### src/rtl/flex_uart_pkg.sv
// Shared types and line levels for the flex serial peripherals.
package flex_uart_pkg;

    typedef enum logic [2:0] {
        IDLE,
        START,
        DATA,
        PARITY,
        STOP
    } tx_state_t;

    localparam logic UART_IDLE_LEVEL  = 1'b1;
    localparam logic UART_START_LEVEL = 1'b0;

endpackage

### src/rtl/flex_uart_tx_if.sv
// Valid/ready word handshake feeding the serial transmitter.
interface flex_uart_tx_if #(
    parameter int DATA_BITS = 8
);
    logic [DATA_BITS-1:0] tx_data;
    logic                 tx_valid;
    logic                 tx_ready;

    modport master (output tx_data, output tx_valid, input tx_ready);
    modport slave  (input tx_data, input tx_valid, output tx_ready);
endinterface

### src/rtl/flex_bit_timer.sv
// Rollover bit-period counter: counts 1..rollover_val_i, wrapping back to 1.
module flex_bit_timer #(
    parameter int NUM_CNT_BITS = 16
) (
    input  logic                    clk,
    input  logic                    n_rst,
    input  logic                    load_i,
    input  logic                    en_i,
    input  logic [NUM_CNT_BITS-1:0] rollover_val_i,
    output logic                    rollover_o
);
    localparam logic [NUM_CNT_BITS-1:0] CNT_ONE = NUM_CNT_BITS'(1);

    logic [NUM_CNT_BITS-1:0] count_q, count_d;

    assign rollover_o = en_i && (count_q == rollover_val_i);

    always_comb begin
        // NOTE: default first so every path assigns count_d and no latch is inferred.
        count_d = count_q;
        if (load_i || rollover_o) begin
            count_d = CNT_ONE;
        end else if (en_i) begin
            count_d = count_q + CNT_ONE;
        end
    end

    always_ff @(posedge clk) begin
        // NOTE: state uses non-blocking assignments; reset is sampled on the clock edge.
        if (!n_rst) begin
            count_q <= '0;
        end else begin
            count_q <= count_d;
        end
    end
endmodule

### src/rtl/flex_uart_tx.sv
// Serial transmitter: start, LSB-first data, optional parity, stop; bit period from clk_div.
module flex_uart_tx
    import flex_uart_pkg::*;
#(
    parameter int NUM_CNT_BITS = 16,
    parameter int DATA_BITS    = 8
) (
    input  logic                    clk,
    input  logic                    n_rst,
    input  logic [NUM_CNT_BITS-1:0] clk_div,
    input  logic                    parity_en,
    input  logic                    parity_odd,
    flex_uart_tx_if.slave           tx_if,
    output logic                    tx_serial,
    output logic                    busy,
    output logic                    done
);
    localparam int                IDX_W    = $clog2(DATA_BITS);
    localparam logic [IDX_W-1:0]  LAST_IDX = IDX_W'(DATA_BITS - 1);
    localparam logic [IDX_W-1:0]  IDX_ONE  = IDX_W'(1);

    tx_state_t                state_q, state_d;
    logic [DATA_BITS-1:0]     shift_q, shift_d;
    logic [IDX_W-1:0]         bit_idx_q, bit_idx_d;
    logic [NUM_CNT_BITS-1:0]  div_q;
    logic                     par_en_q, par_bit_q;
    logic                     tx_serial_q, tx_serial_d;
    logic                     done_q, done_d;
    logic                     roll, accept;

    assign busy           = (state_q != IDLE);
    assign tx_if.tx_ready = (state_q == IDLE) || ((state_q == STOP) && roll);
    assign accept         = tx_if.tx_valid && tx_if.tx_ready;
    assign tx_serial      = tx_serial_q;
    assign done           = done_q;

    flex_bit_timer #(.NUM_CNT_BITS(NUM_CNT_BITS)) u_bit_timer (
        .clk            (clk),
        .n_rst          (n_rst),
        .load_i         (accept),
        .en_i           (busy),
        .rollover_val_i (div_q),
        .rollover_o     (roll)
    );

    // tx_serial_d is the level for the state being entered, so the line is registered.
    always_comb begin
        state_d     = state_q;
        shift_d     = shift_q;
        bit_idx_d   = bit_idx_q;
        tx_serial_d = tx_serial_q;
        done_d      = 1'b0;
        case (state_q)
            IDLE: if (accept) begin
                state_d     = START;
                shift_d     = tx_if.tx_data;
                tx_serial_d = UART_START_LEVEL;
            end
            START: if (roll) begin
                state_d     = DATA;
                bit_idx_d   = '0;
                tx_serial_d = shift_q[0];
            end
            DATA: if (roll) begin
                if (bit_idx_q == LAST_IDX) begin
                    state_d     = par_en_q ? PARITY : STOP;
                    tx_serial_d = par_en_q ? par_bit_q : UART_IDLE_LEVEL;
                end else begin
                    bit_idx_d   = bit_idx_q + IDX_ONE;
                    shift_d     = shift_q >> 1;
                    tx_serial_d = shift_q[1];
                end
            end
            PARITY: if (roll) begin
                state_d     = STOP;
                tx_serial_d = UART_IDLE_LEVEL;
            end
            STOP: if (roll) begin
                done_d = 1'b1;
                if (accept) begin
                    state_d     = START;
                    shift_d     = tx_if.tx_data;
                    tx_serial_d = UART_START_LEVEL;
                end else begin
                    state_d     = IDLE;
                    tx_serial_d = UART_IDLE_LEVEL;
                end
            end
            default: begin
                state_d     = IDLE;
                tx_serial_d = UART_IDLE_LEVEL;
            end
        endcase
    end

    always_ff @(posedge clk) begin
        if (!n_rst) begin
            state_q     <= IDLE;
            shift_q     <= '0;
            bit_idx_q   <= '0;
            div_q       <= '0;
            par_en_q    <= 1'b0;
            par_bit_q   <= 1'b0;
            tx_serial_q <= UART_IDLE_LEVEL;
            done_q      <= 1'b0;
        end else begin
            state_q     <= state_d;
            shift_q     <= shift_d;
            bit_idx_q   <= bit_idx_d;
            tx_serial_q <= tx_serial_d;
            done_q      <= done_d;
            if (accept) begin
                div_q     <= (clk_div == '0) ? NUM_CNT_BITS'(1) : clk_div;
                par_en_q  <= parity_en;
                par_bit_q <= (^tx_if.tx_data) ^ parity_odd;
            end
        end
    end
endmodule

### src/flat_wrapper.sv
// flat-port wrapper written by rule: the top's interface ports become plain ports
module flex_uart_tx_flat import flex_uart_pkg::*;
#(
    parameter int NUM_CNT_BITS = 16,
    parameter int DATA_BITS    = 8
)
  (clk, n_rst, clk_div, parity_en, parity_odd, tx_serial, busy, done, tx_if_tx_data, tx_if_tx_valid, tx_if_tx_ready);
  flex_uart_tx_if #(.DATA_BITS(DATA_BITS)) tx_if_i ();
  input  logic clk;
  input  logic n_rst;
  input  logic [NUM_CNT_BITS-1:0] clk_div;
  input  logic parity_en;
  input  logic parity_odd;
  output logic tx_serial;
  output logic busy;
  output logic done;
  input wire logic [$bits(tx_if_i.tx_data)-1:0] tx_if_tx_data;
  input wire logic [$bits(tx_if_i.tx_valid)-1:0] tx_if_tx_valid;
  output wire logic [$bits(tx_if_i.tx_ready)-1:0] tx_if_tx_ready;
  assign tx_if_i.tx_data = tx_if_tx_data;
  assign tx_if_i.tx_valid = tx_if_tx_valid;
  assign tx_if_tx_ready = tx_if_i.tx_ready;
  flex_uart_tx #(.NUM_CNT_BITS(NUM_CNT_BITS), .DATA_BITS(DATA_BITS)) u_core (.clk(clk), .n_rst(n_rst), .clk_div(clk_div), .parity_en(parity_en), .parity_odd(parity_odd), .tx_if(tx_if_i), .tx_serial(tx_serial), .busy(busy), .done(done));
endmodule
### config.mk
export PLATFORM = asap7
export DESIGN_NAME = flex_uart_tx_flat
export DESIGN_NICKNAME = d
export VERILOG_FILES = /design/src/rtl/flex_uart_pkg.sv /design/src/rtl/flex_uart_tx_if.sv /design/src/rtl/flex_bit_timer.sv /design/src/rtl/flex_uart_tx.sv /design/src/flat_wrapper.sv
export SDC_FILE = /design/constraint.sdc
export NUM_CORES = 1
export LEC_CHECK = 0
export BUFFER_PORTS_ARGS = -buffer_cell BUFx3_ASAP7_75t_R
export CORE_MARGIN = 1
export CORE_UTILIZATION = 43
export CORNER = BC
export CTS_CLUSTER_DIAMETER = 30
export DETAILED_ROUTE_END_ITERATION = 8
export PLACE_DENSITY = 0.66
export SLEW_MARGIN = 20
export SYNTH_ARGS = -nofsm -noshare
export SYNTH_HDL_FRONTEND = slang
export SYNTH_SLANG_ARGS = --single-unit
### constraint.sdc
# times in ps, capacitances in fF
create_clock -name clk -period 215 [get_ports clk]
set_input_delay 43 -clock clk [delete_from_list [all_inputs] [get_ports clk]]
set_output_delay 43 -clock clk [all_outputs]
set_load 2 [all_outputs]
## Word level (Yosys, flattened, before mapping)

Cells that the tools add are included.

| storage, ports and cells | value |
|---|---|
| register bits | 50 |
| output and inout bits | 4 |
| logic and storage cells | 76 |

| operators by class | value |
|---|---|
| add/sub/neg operators | 2 |
| eq/ne operators | 13 |
| multiplexer cells | 31 |
| bitwise operators | 2 |
| reductions and logical operators | 18 |

Operators by type and width:

| cell | number |
|---|---|
| $mux 8 | 4 |
| $mux 3 | 10 |
| $pmux 8 s3 | 1 |
| $add 16x1->16 const B | 1 |
| $eq 16x16->1 | 1 |
| $logic_not 16->1 | 1 |
| $mux 16 | 1 |
| $pmux 3 s5 | 1 |
| $mux 1 | 12 |
| $ne 2x1->1 const B | 5 |
| $reduce_and 4->1 | 2 |
| $reduce_xor 8->1 | 1 |
| $eq 3x2->1 const B | 2 |
| $eq 3x3->1 const B | 2 |
| $pmux 3 s2 | 1 |
| $reduce_and 6->1 | 1 |
| $reduce_bool 3->1 | 2 |
| $pmux 1 s5 | 1 |
| $reduce_and 5->1 | 1 |
| $ne 2x2->1 const B | 2 |
| $reduce_bool 2->1 | 2 |
| $add 3x1->3 const B | 1 |
| $eq 3x1->1 const B | 1 |
| $logic_and 1x1->1 | 3 |
| 6 further kinds | 7 |

## Longest topological paths before layout

Gate-level depths: netlist of run 1.

| logic depth | value |
|---|---|
| word-level depth | 8 |
| gate-level depth with buffers | 9 |
| depth with buffers taken out | 6 |

## Hierarchy

A second synthesis of run 1 with hierarchy kept.

| unflattened totals | value |
|---|---|
| cells, all modules | 302 |
| area total of the unflattened synthesis | 40.241 um2 |

By module, submodules not included:

| module | times used | cells each | area an instance (um2) |
|---|---|---|---|
| flex_uart_tx | 1 | 206 | 26.157 |
| flex_bit_timer | 1 | 96 | 14.084 |

## Worst setup path after synthesis of run 1

No wires, ideal clock.

| timing | value |
|---|---|
| path kind | reg2reg |
| from | register u_core.state_q[2] |
| to | register u_core.u_bit_timer.count_q[15] |
| setup time | 14.9 ps |
| data arrival time | 227.7 ps |
| data required time | 200.1 ps |
| setup slack | -27.6 ps |
| stages on the path, launching flop included | 8 |
| path buffers | 1 |
| clock period less this slack | 242.6 ps |
| cells stage by stage | DFFHQNx1 -> BUFx6f -> AO31x2 -> OR5x1 -> OR5x1 -> OR3x1 -> XOR2x2 -> AND2x4 |

| on the way | value |
|---|---|
| longest elaborated chain between the ends | 7 |
| elaborated cells on any way between the ends | 9 |

Ends and longest elaborated chain:

| what | RTL line | RTL |
|---|---|---|
| from (decl) | flex_uart_tx.sv:22 | `tx_state_t state_q, state_d;` |
| from (signal assigned) | flex_uart_tx.sv:107 | `state_q <= state_d;` |
| $reduce_bool 3->1 | flex_uart_tx.sv:31 | `assign busy = (state_q != IDLE);` |
| $logic_and 1x1->1 | flex_bit_timer.sv:16 | `assign rollover_o = en_i && (count_q == rollover_val_i);` |
| $logic_and 1x1->1 | flex_uart_tx.sv:32 | `assign tx_if.tx_ready = (state_q == IDLE) \|\| ((state_q == STOP) && roll);` |
| $logic_or 1x1->1 | flex_uart_tx.sv:32 |  |
| $logic_and 1x1->1 | flex_uart_tx.sv:33 | `assign accept = tx_if.tx_valid && tx_if.tx_ready;` |
| $logic_or 1x1->1 | flex_bit_timer.sv:21 | `if (load_i \|\| rollover_o) begin` |
| $reduce_or 2->1 (no source line) | - |  |
| to (signal assigned) | flex_bit_timer.sv:33 | `count_q <= count_d;` |
| to (decl) | flex_bit_timer.sv:14 | `logic [NUM_CNT_BITS-1:0] count_q, count_d;` |

Parallel ways exist; a longest one is shown, timed or not.
A chain may end at the register's enable or synchronous reset.

## Worst setup path after layout of run 1

| timing | value |
|---|---|
| from | register u_core.div_q[15] |
| to | output port tx_if_tx_ready |

| on the way | value |
|---|---|
| longest elaborated chain between the ends | 4 |

Ends and longest elaborated chain:

| what | RTL line | RTL |
|---|---|---|
| from (decl) | flex_uart_tx.sv:25 | `logic [NUM_CNT_BITS-1:0] div_q;` |
| from (signal assigned) | flex_uart_tx.sv:113 | `div_q <= (clk_div == '0) ? NUM_CNT_BITS'(1) : clk_div;` |
| $eq 16x16->1 | flex_bit_timer.sv:16 |  |
| $logic_and 1x1->1 | flex_bit_timer.sv:16 |  |
| $logic_and 1x1->1 | flex_uart_tx.sv:32 |  |
| $logic_or 1x1->1 | flex_uart_tx.sv:32 |  |
| to (decl) | flat_wrapper.sv:19 | `output wire logic [$bits(tx_if_i.tx_ready)-1:0] tx_if_tx_ready;` |

Every way passes these cells.

==> results.py, run 1 <==
metrics = {
    "clock_tree": {
        "htree_levels": 2,
        "cts_buffers": 5,
        "clock_latency_ps": 44,
        "cts_sinks": 50,
        "clk_pin_slew_ps": 37,
        "hold_buffers": 0,
        "cts_buffer_depth": 2,
        "cts_tree": "done",
        "cts_root_buf": "BUFx2",
    },
    "sta": {
        "worst_pin_slew_ps": 77.76,
        "fin_skew_ps": 4.607,
        "fmax_mhz": 3967,
        "setup_violations": 26,
        "slew_headroom": 0.7570,
        "drv_slew": 0,
        "rsz0062_at_grt": "true",
        "fin_crit_ps": 252.1,
        "fin_crit_sh": 1.173,
        "hold_viol": 0,
        "fin_ws_ps": -37.10,
    },
    "final_layout": {
        "num_antenna_cells": 0,
        "areaGrowthSynthToFinish_pct": 29.14,
        "fin_util": 0.5684,
        "nFillCells": 484,
        "layout-drive-gt1-share": 0.5656,
        "fin_nets": 417,
    },
    "die": {
        "initial_core_util": 0.4401,
        "design.core.area_sq_um": 90.83,
        "dieArea_sq_um": 135.5,
        "die_w_microns": 11.64,
        "ioPinCount": 33,
        "rows": 35,
        "die_y_microns": 11.64,
    },
    "critical_path": {
        "worstSetupStartpoint": "u_core.div_q[15]",
        "timing.reg2reg.setup_slack_ps": -13,
        "crit_type": "reg2out",
        "start_kind": "flop",
        "required_ps": 172,
        "cp_max_fo": 2,
        "worstPathArrival_ps": 209,
        "rr_startpoint": "u_core.u_bit_timer.count_q[5]",
        "cp-end-kind": "output port",
    },
    "yosys": {
        "ys_types": 33,
        "synth.cell_area_sq_um": 39.98,
        "synthArstFlopShare": 0,
        "synth_warnings": 1,
        "ys_seq_area_frac": 0.3647,
        "synth_seq_cells": 50,
        "synth_flop_cell": "DFFHQNx1",
        "synth_fp_nets": 328,
        "synth_cells": 299,
        "synth_area_per_cell_sq_um": 0.1337,
    },
    "pwr": {
        "ir_worst_vdd_v": 0.006999,
        "p_leak_nw": 38.58,
        "p_per_area_nw_per_um2": 29270,
        "p_total_mw": 1.511,
    },
    "placement": {
        "dp_hpwl_microns": 565,
        "gp_congestion": 0.5550,
        "dp_worst_setup_slack_ps": -5.280,
        "port_buffers": 32,
    },
    "run": {
        "maxCapViolations": 0,
    },
    "global_routing": {
        "grt_usage": 0.07236,
        "first_global_vias": 2805,
        "globalRoute.totalOverflow": 0,
        "grt_pass1_wl_microns": 1284,
        "grt_max_degree": 42,
    },
    "drt": {
        "via_per_inst": 6.414,
        "drc_errors": 0,
        "m2_length_microns": 337,
        "wl_m3_microns": 366,
        "route.detailed.wl_per_inst_microns": 1.708,
        "antenna_left": 0,
        "wl_m4_microns": 56,
        "drtIter0Drc": 81,
        "routed_wl_microns": 784,
        "num_vias": 2944,
        "route.top_layer_used": "M5",
        "drt-pass1-iter-count": 4,
    },
    "run_status": {
        "status": "finished with violations",
        "violations": "negative setup slack",
    },
    "hold_path": {
        "hold_path_class": "in2reg",
        "worstHoldStart": "clk_div[15]",
    },
}
## cell type report
cell class,instances,area [sq um],share of cell area
tap,70,2.041,0.03954
clock buffer,5,0.3645,0.007060
multi-input combinational,211,24.29,0.4705
sequential,50,14.58,0.2824
timing repair buffer,99,9.185,0.1779
clock inverter,3,0.2479,0.004801
inverter,21,0.9185,0.01779
## critical path, cell delays in order, from the launching register on
cell and delay, ps:
DFFHQNx1 48, XOR2x2 22, OR4x1 32, NOR3x1 14, BUFx3 17, NAND2x2 7
AOI21x1 9, BUFx3 14
## through the flow
stage               hold slack, ps  instance area (sq um)  std cells  setup TNS [ps]
floorplan                    35.01                  41.25        299          -86.91
global placement             35.98                  49.27        438          -81.08
detailed placement           36.19                  49.27        438          -103.2
CTS                          15.52                  50.96        452          -288.5
global route                 13.18                  51.63        459          -331.0
finish                       15.78                  51.63        459          -206.7
## state kept, by name, summed over array words and instances (netlist names)
name / count
u_core.div_q: 16
u_core.u_bit_timer.count_q: 16
u_core.shift_q: 8
u_core.bit_idx_q: 3
u_core.state_q: 3
u_core.done: 1
u_core.par_bit_q: 1
u_core.par_en_q: 1
u_core.tx_serial: 1
## Yosys cell counts, types with 5 or more instances
cell / count / share of area
DFFHQNx1: 50 / 0.36
NAND2x1: 35 / 0.077
OA211x2: 29 / 0.085
INVx1: 21 / 0.023
XOR2x2: 21 / 0.084
AND2x2: 16 / 0.035
AND3x1: 14 / 0.031
AO21x1: 14 / 0.031
BUFx2: 14 / 0.026
OR4x1: 14 / 0.036
OR3x1: 8 / 0.018
XNOR2x2: 8 / 0.032
OA21x2: 7 / 0.018
OR2x2: 7 / 0.015
AOI21x1: 5 / 0.015
OAI21x1: 5 / 0.015
OR5x1: 5 / 0.015
## cells in the final DEF (no fill, tap or decap), types with 2 or more instances in the layout
cell | synthesis | final
AND2x2 | 16 | 16
AND3x1 | 14 | 13
AND3x4 | 0 | 2
AND4x1 | 3 | 2
AND4x2 | 2 | 3
AND5x1 | 2 | 2
AO21x1 | 14 | 13
AOI21x1 | 5 | 5
BUFx2 | 14 | 6
BUFx3 | 3 | 90
BUFx6f | 1 | 6
DFFHQNx1 | 50 | 50
INVx1 | 21 | 21
INVx3 | 0 | 2
NAND2x1 | 35 | 22
NAND2x2 | 0 | 13
NOR2x1 | 4 | 4
OA211x2 | 29 | 29
OA21x2 | 7 | 7
OAI21x1 | 5 | 5
OR2x2 | 7 | 7
OR3x1 | 8 | 8
OR4x1 | 14 | 14
OR5x1 | 5 | 5
XNOR2x2 | 8 | 8
XOR2x2 | 21 | 21
## final timing paths
path                         endpoint  depth (start not counted)
hold reg to reg   u_core.bit_idx_q[2]                          1
hold / removal       u_core.div_q[15]                          2
setup reg to reg      u_core.div_q[8]                          7
setup / recovery       tx_if_tx_ready                          7
## logic make-up after synthesis
kind of cell	Yosys count	share of synthesized area
AO/OA/AOI/OAI	65	0.1849
XOR/XNOR	29	0.1163
buffers and inverters	39	0.05872
AND/OR/NAND/NOR	116	0.2753
flip-flops	50	0.3647
## per-layer routing
| layer | up-vias | GRT usage |
|---|---|---|
| M7 | - | 0 |
| M6 | 0 | 0 |
| M5 | 0 | 0.01775 |
| M4 | 23 | 0.02187 |
| M3 | 122 | 0.1377 |
| M2 | 1576 | 0.1756 |
| M1 | 1223 | - |
## power breakdown
| group | leakage, nW | switching, mW | total (mW) | internal [mW] |
|---|---|---|---|---|
| combinational | 30.1 | 0.365 | 0.823 | 0.457 |
| sequential | 8.11 | 0.0490 | 0.520 | 0.471 |
| clock | 0.397 | 0.126 | 0.168 | 0.0423 |
## repair_timing
| action | CTS | global route |
|---|---|---|
| setup buffers | 2 | 8 |
| gates resized for setup | 10 | 1 |
| cloned | 4 | 0 |
| pin swaps | 18 | 10 |
| endpoints found under the setup margin | 38 | 46 |
Power figures use the tool's default switching activity.
==> inputs of run 2 (changes only) <==
--- a/config.mk
+++ b/config.mk
@@ -12,6 +12,7 @@
 export CTS_CLUSTER_DIAMETER = 30
 export DETAILED_ROUTE_END_ITERATION = 8
 export PLACE_DENSITY = 0.66
+export SKIP_LAST_GASP = 1
 export SLEW_MARGIN = 20
 export SYNTH_ARGS = -nofsm -noshare
 export SYNTH_HDL_FRONTEND = slang
==> run 2 against run 1 <==
  * The flow still finishes with violations (negative setup slack)
  * Hold slack about the same
  * First-iteration DRC count down 11%
  * Cell count unchanged
  * Clock power about the same
  * Setup slack better by 0.067 ps
  * Clock skew about the same
  * Sequential power about the same
  * Non-clock buffer count unchanged
  * Critical endpoint unchanged
==> results.py, run 2 (synthesized netlist as in run 1, its figures left out) <==
metrics = {
    "run_status": {
        "status": "finished with violations",
        "violations": "negative setup slack",
    },
    "placement": {
        "place_area_sq_um": 49.27,
        "dp_hpwl_microns": 565,
        "place_inst": 438,
        "port_buffers": 32,
        "dp_worst_setup_slack_ps": -5.280,
        "gp_congestion": 0.5550,
    },
    "pwr": {
        "p_leak_nw": 38.58,
        "ir_worst_vdd_v": 0.007000,
        "power_switching_uw": 540.1,
        "p_per_area_nw_per_um2": 29270,
        "netSwitchingFraction": 0.3575,
        "power.internal_uw": 970.9,
        "clkPwrFrac": 0.111,
        "p_comb_frac": 0.544,
        "p_total_mw": 1.511,
        "pwr-share-seq": 0.344,
    },
    "drt": {
        "num_vias": 2945,
        "antenna_left": 0,
        "drc_errors": 0,
        "drt-pass1-iter-count": 4,
        "route.detailed.wl_per_inst_microns": 1.706,
        "via_per_inst": 6.416,
        "routed_wl_microns": 783,
        "drtIter0Drc": 72,
    },
    "die": {
        "design.core.area_sq_um": 90.83,
        "dieArea_sq_um": 135.5,
        "rows": 35,
        "ioPinCount": 33,
        "initial_core_util": 0.4401,
        "die_y_microns": 11.64,
        "die_w_microns": 11.64,
    },
    "critical_path": {
        "cp-end-kind": "output port",
        "start_kind": "flop",
        "rr_startpoint": "u_core.u_bit_timer.count_q[5]",
        "worstPathArrival_ps": 209,
        "worstSetupStartpoint": "u_core.div_q[15]",
        "timing.reg2reg.setup_slack_ps": -13,
        "required_ps": 172,
        "crit_type": "reg2out",
        "cp_max_fo": 2,
    },
    "final_layout": {
        "fin_nets": 417,
        "layout_commonest_cell": "BUFx3",
        "final_cells": 459,
        "layout-drive-gt1-share": 0.5656,
        "num_antenna_cells": 0,
        "areaGrowthSynthToFinish_pct": 29.14,
        "final_area_sq_um": 51.63,
        "most-common-layout-cells": "BUFx3 (90), DFFHQNx1 (50), OA211x2 (29), NAND2x1 (22)",
        "fin_util": 0.5684,
        "largestRegisters": "u_core.div_q: 16 flops, u_core.u_bit_timer.count_q: 16 flops, u_core.shift_q: 8 flops",
    },
    "sta": {
        "hold_viol": 0,
        "finalSetupTns_ps": -203.3,
        "fin_crit_sh": 1.172,
        "fin_crit_ps": 252.0,
        "drv_slew": 0,
        "holdWs_ps": 15.79,
        "slew_headroom": 0.7572,
        "fin_skew_ps": 4.563,
        "rsz0062_at_grt": "true",
        "setup_violations": 26,
        "fin_ws_ps": -37.03,
        "fmax_mhz": 3968,
        "worst_pin_slew_ps": 77.69,
    },
    "global_routing": {
        "globalRoute.totalOverflow": 0,
        "first_global_vias": 2803,
        "grt_pass1_wl_microns": 1284,
        "grt_max_degree": 42,
        "grt_usage": 0.07236,
    },
    "clock_tree": {
        "cts_buffers": 5,
        "htree_levels": 2,
        "hold_buffers": 0,
        "clock_latency_ps": 44,
        "cts_root_buf": "BUFx2",
        "cts_buffer_depth": 2,
        "clk_pin_slew_ps": 37,
        "cts_tree": "done",
        "cts_sinks": 50,
    },
    "hold_path": {
        "worstHoldStart": "clk_div[15]",
        "hold_path_class": "in2reg",
    },
    "run": {
        "maxCapViolations": 0,
    },
}
run 2: routing by layer:
layer | GRT usage | vias up | routed length, microns
M7 | 0 | - | 0
M6 | 0 | 0 | 0
M5 | 0.01775 | 0 | 23
M4 | 0.02187 | 23 | 53
M3 | 0.1377 | 115 | 366
M2 | 0.1756 | 1584 | 339
M1 | - | 1223 | -
run 2: power by group through the flow:
stage               clock [mW]  combinational, mW  sequential (mW)
global placement             0              0.765            0.536
floorplan                    0              0.608            0.540
finish                   0.168              0.822            0.520
CTS                      0.170              0.817            0.521
global route             0.180              0.857            0.525
detailed placement           0              0.768            0.536
run 2: path summary, 6_finish.rpt:
kind,depth (start not counted),endpoint
worst max-delay path,7,tx_if_tx_ready
worst min-delay path,2,u_core.div_q[15]
worst max register to register,7,u_core.div_q[7]
worst min register to register,1,u_core.bit_idx_q[2]
run 2: what timing repair did:
| action | CTS | global route |
|---|---|---|
| setup buffers | 2 | 8 |
| pin swaps | 17 | 10 |
| cloned | 4 | 0 |
| resized for setup | 9 | 2 |
| endpoints found under the setup margin | 38 | 47 |
run 2: cell type report:
class,count,area (sq um)
Fill cell,484,39.21
Multi-Input combinational cell,211,24.29
Sequential cell,50,14.58
Timing Repair Buffer,99,9.185
Tap cell,70,2.041
Inverter,21,0.9185
Clock buffer,5,0.3645
Clock inverter,3,0.2479
run 2: critical path, cell delays in order, from the launching register on:
cell and delay, ps:
DFFHQNx1 48, XOR2x2 22, OR4x1 32, NOR3x1 14, BUFx3 17, NAND2x2 7
AOI21x1 9, BUFx3 14
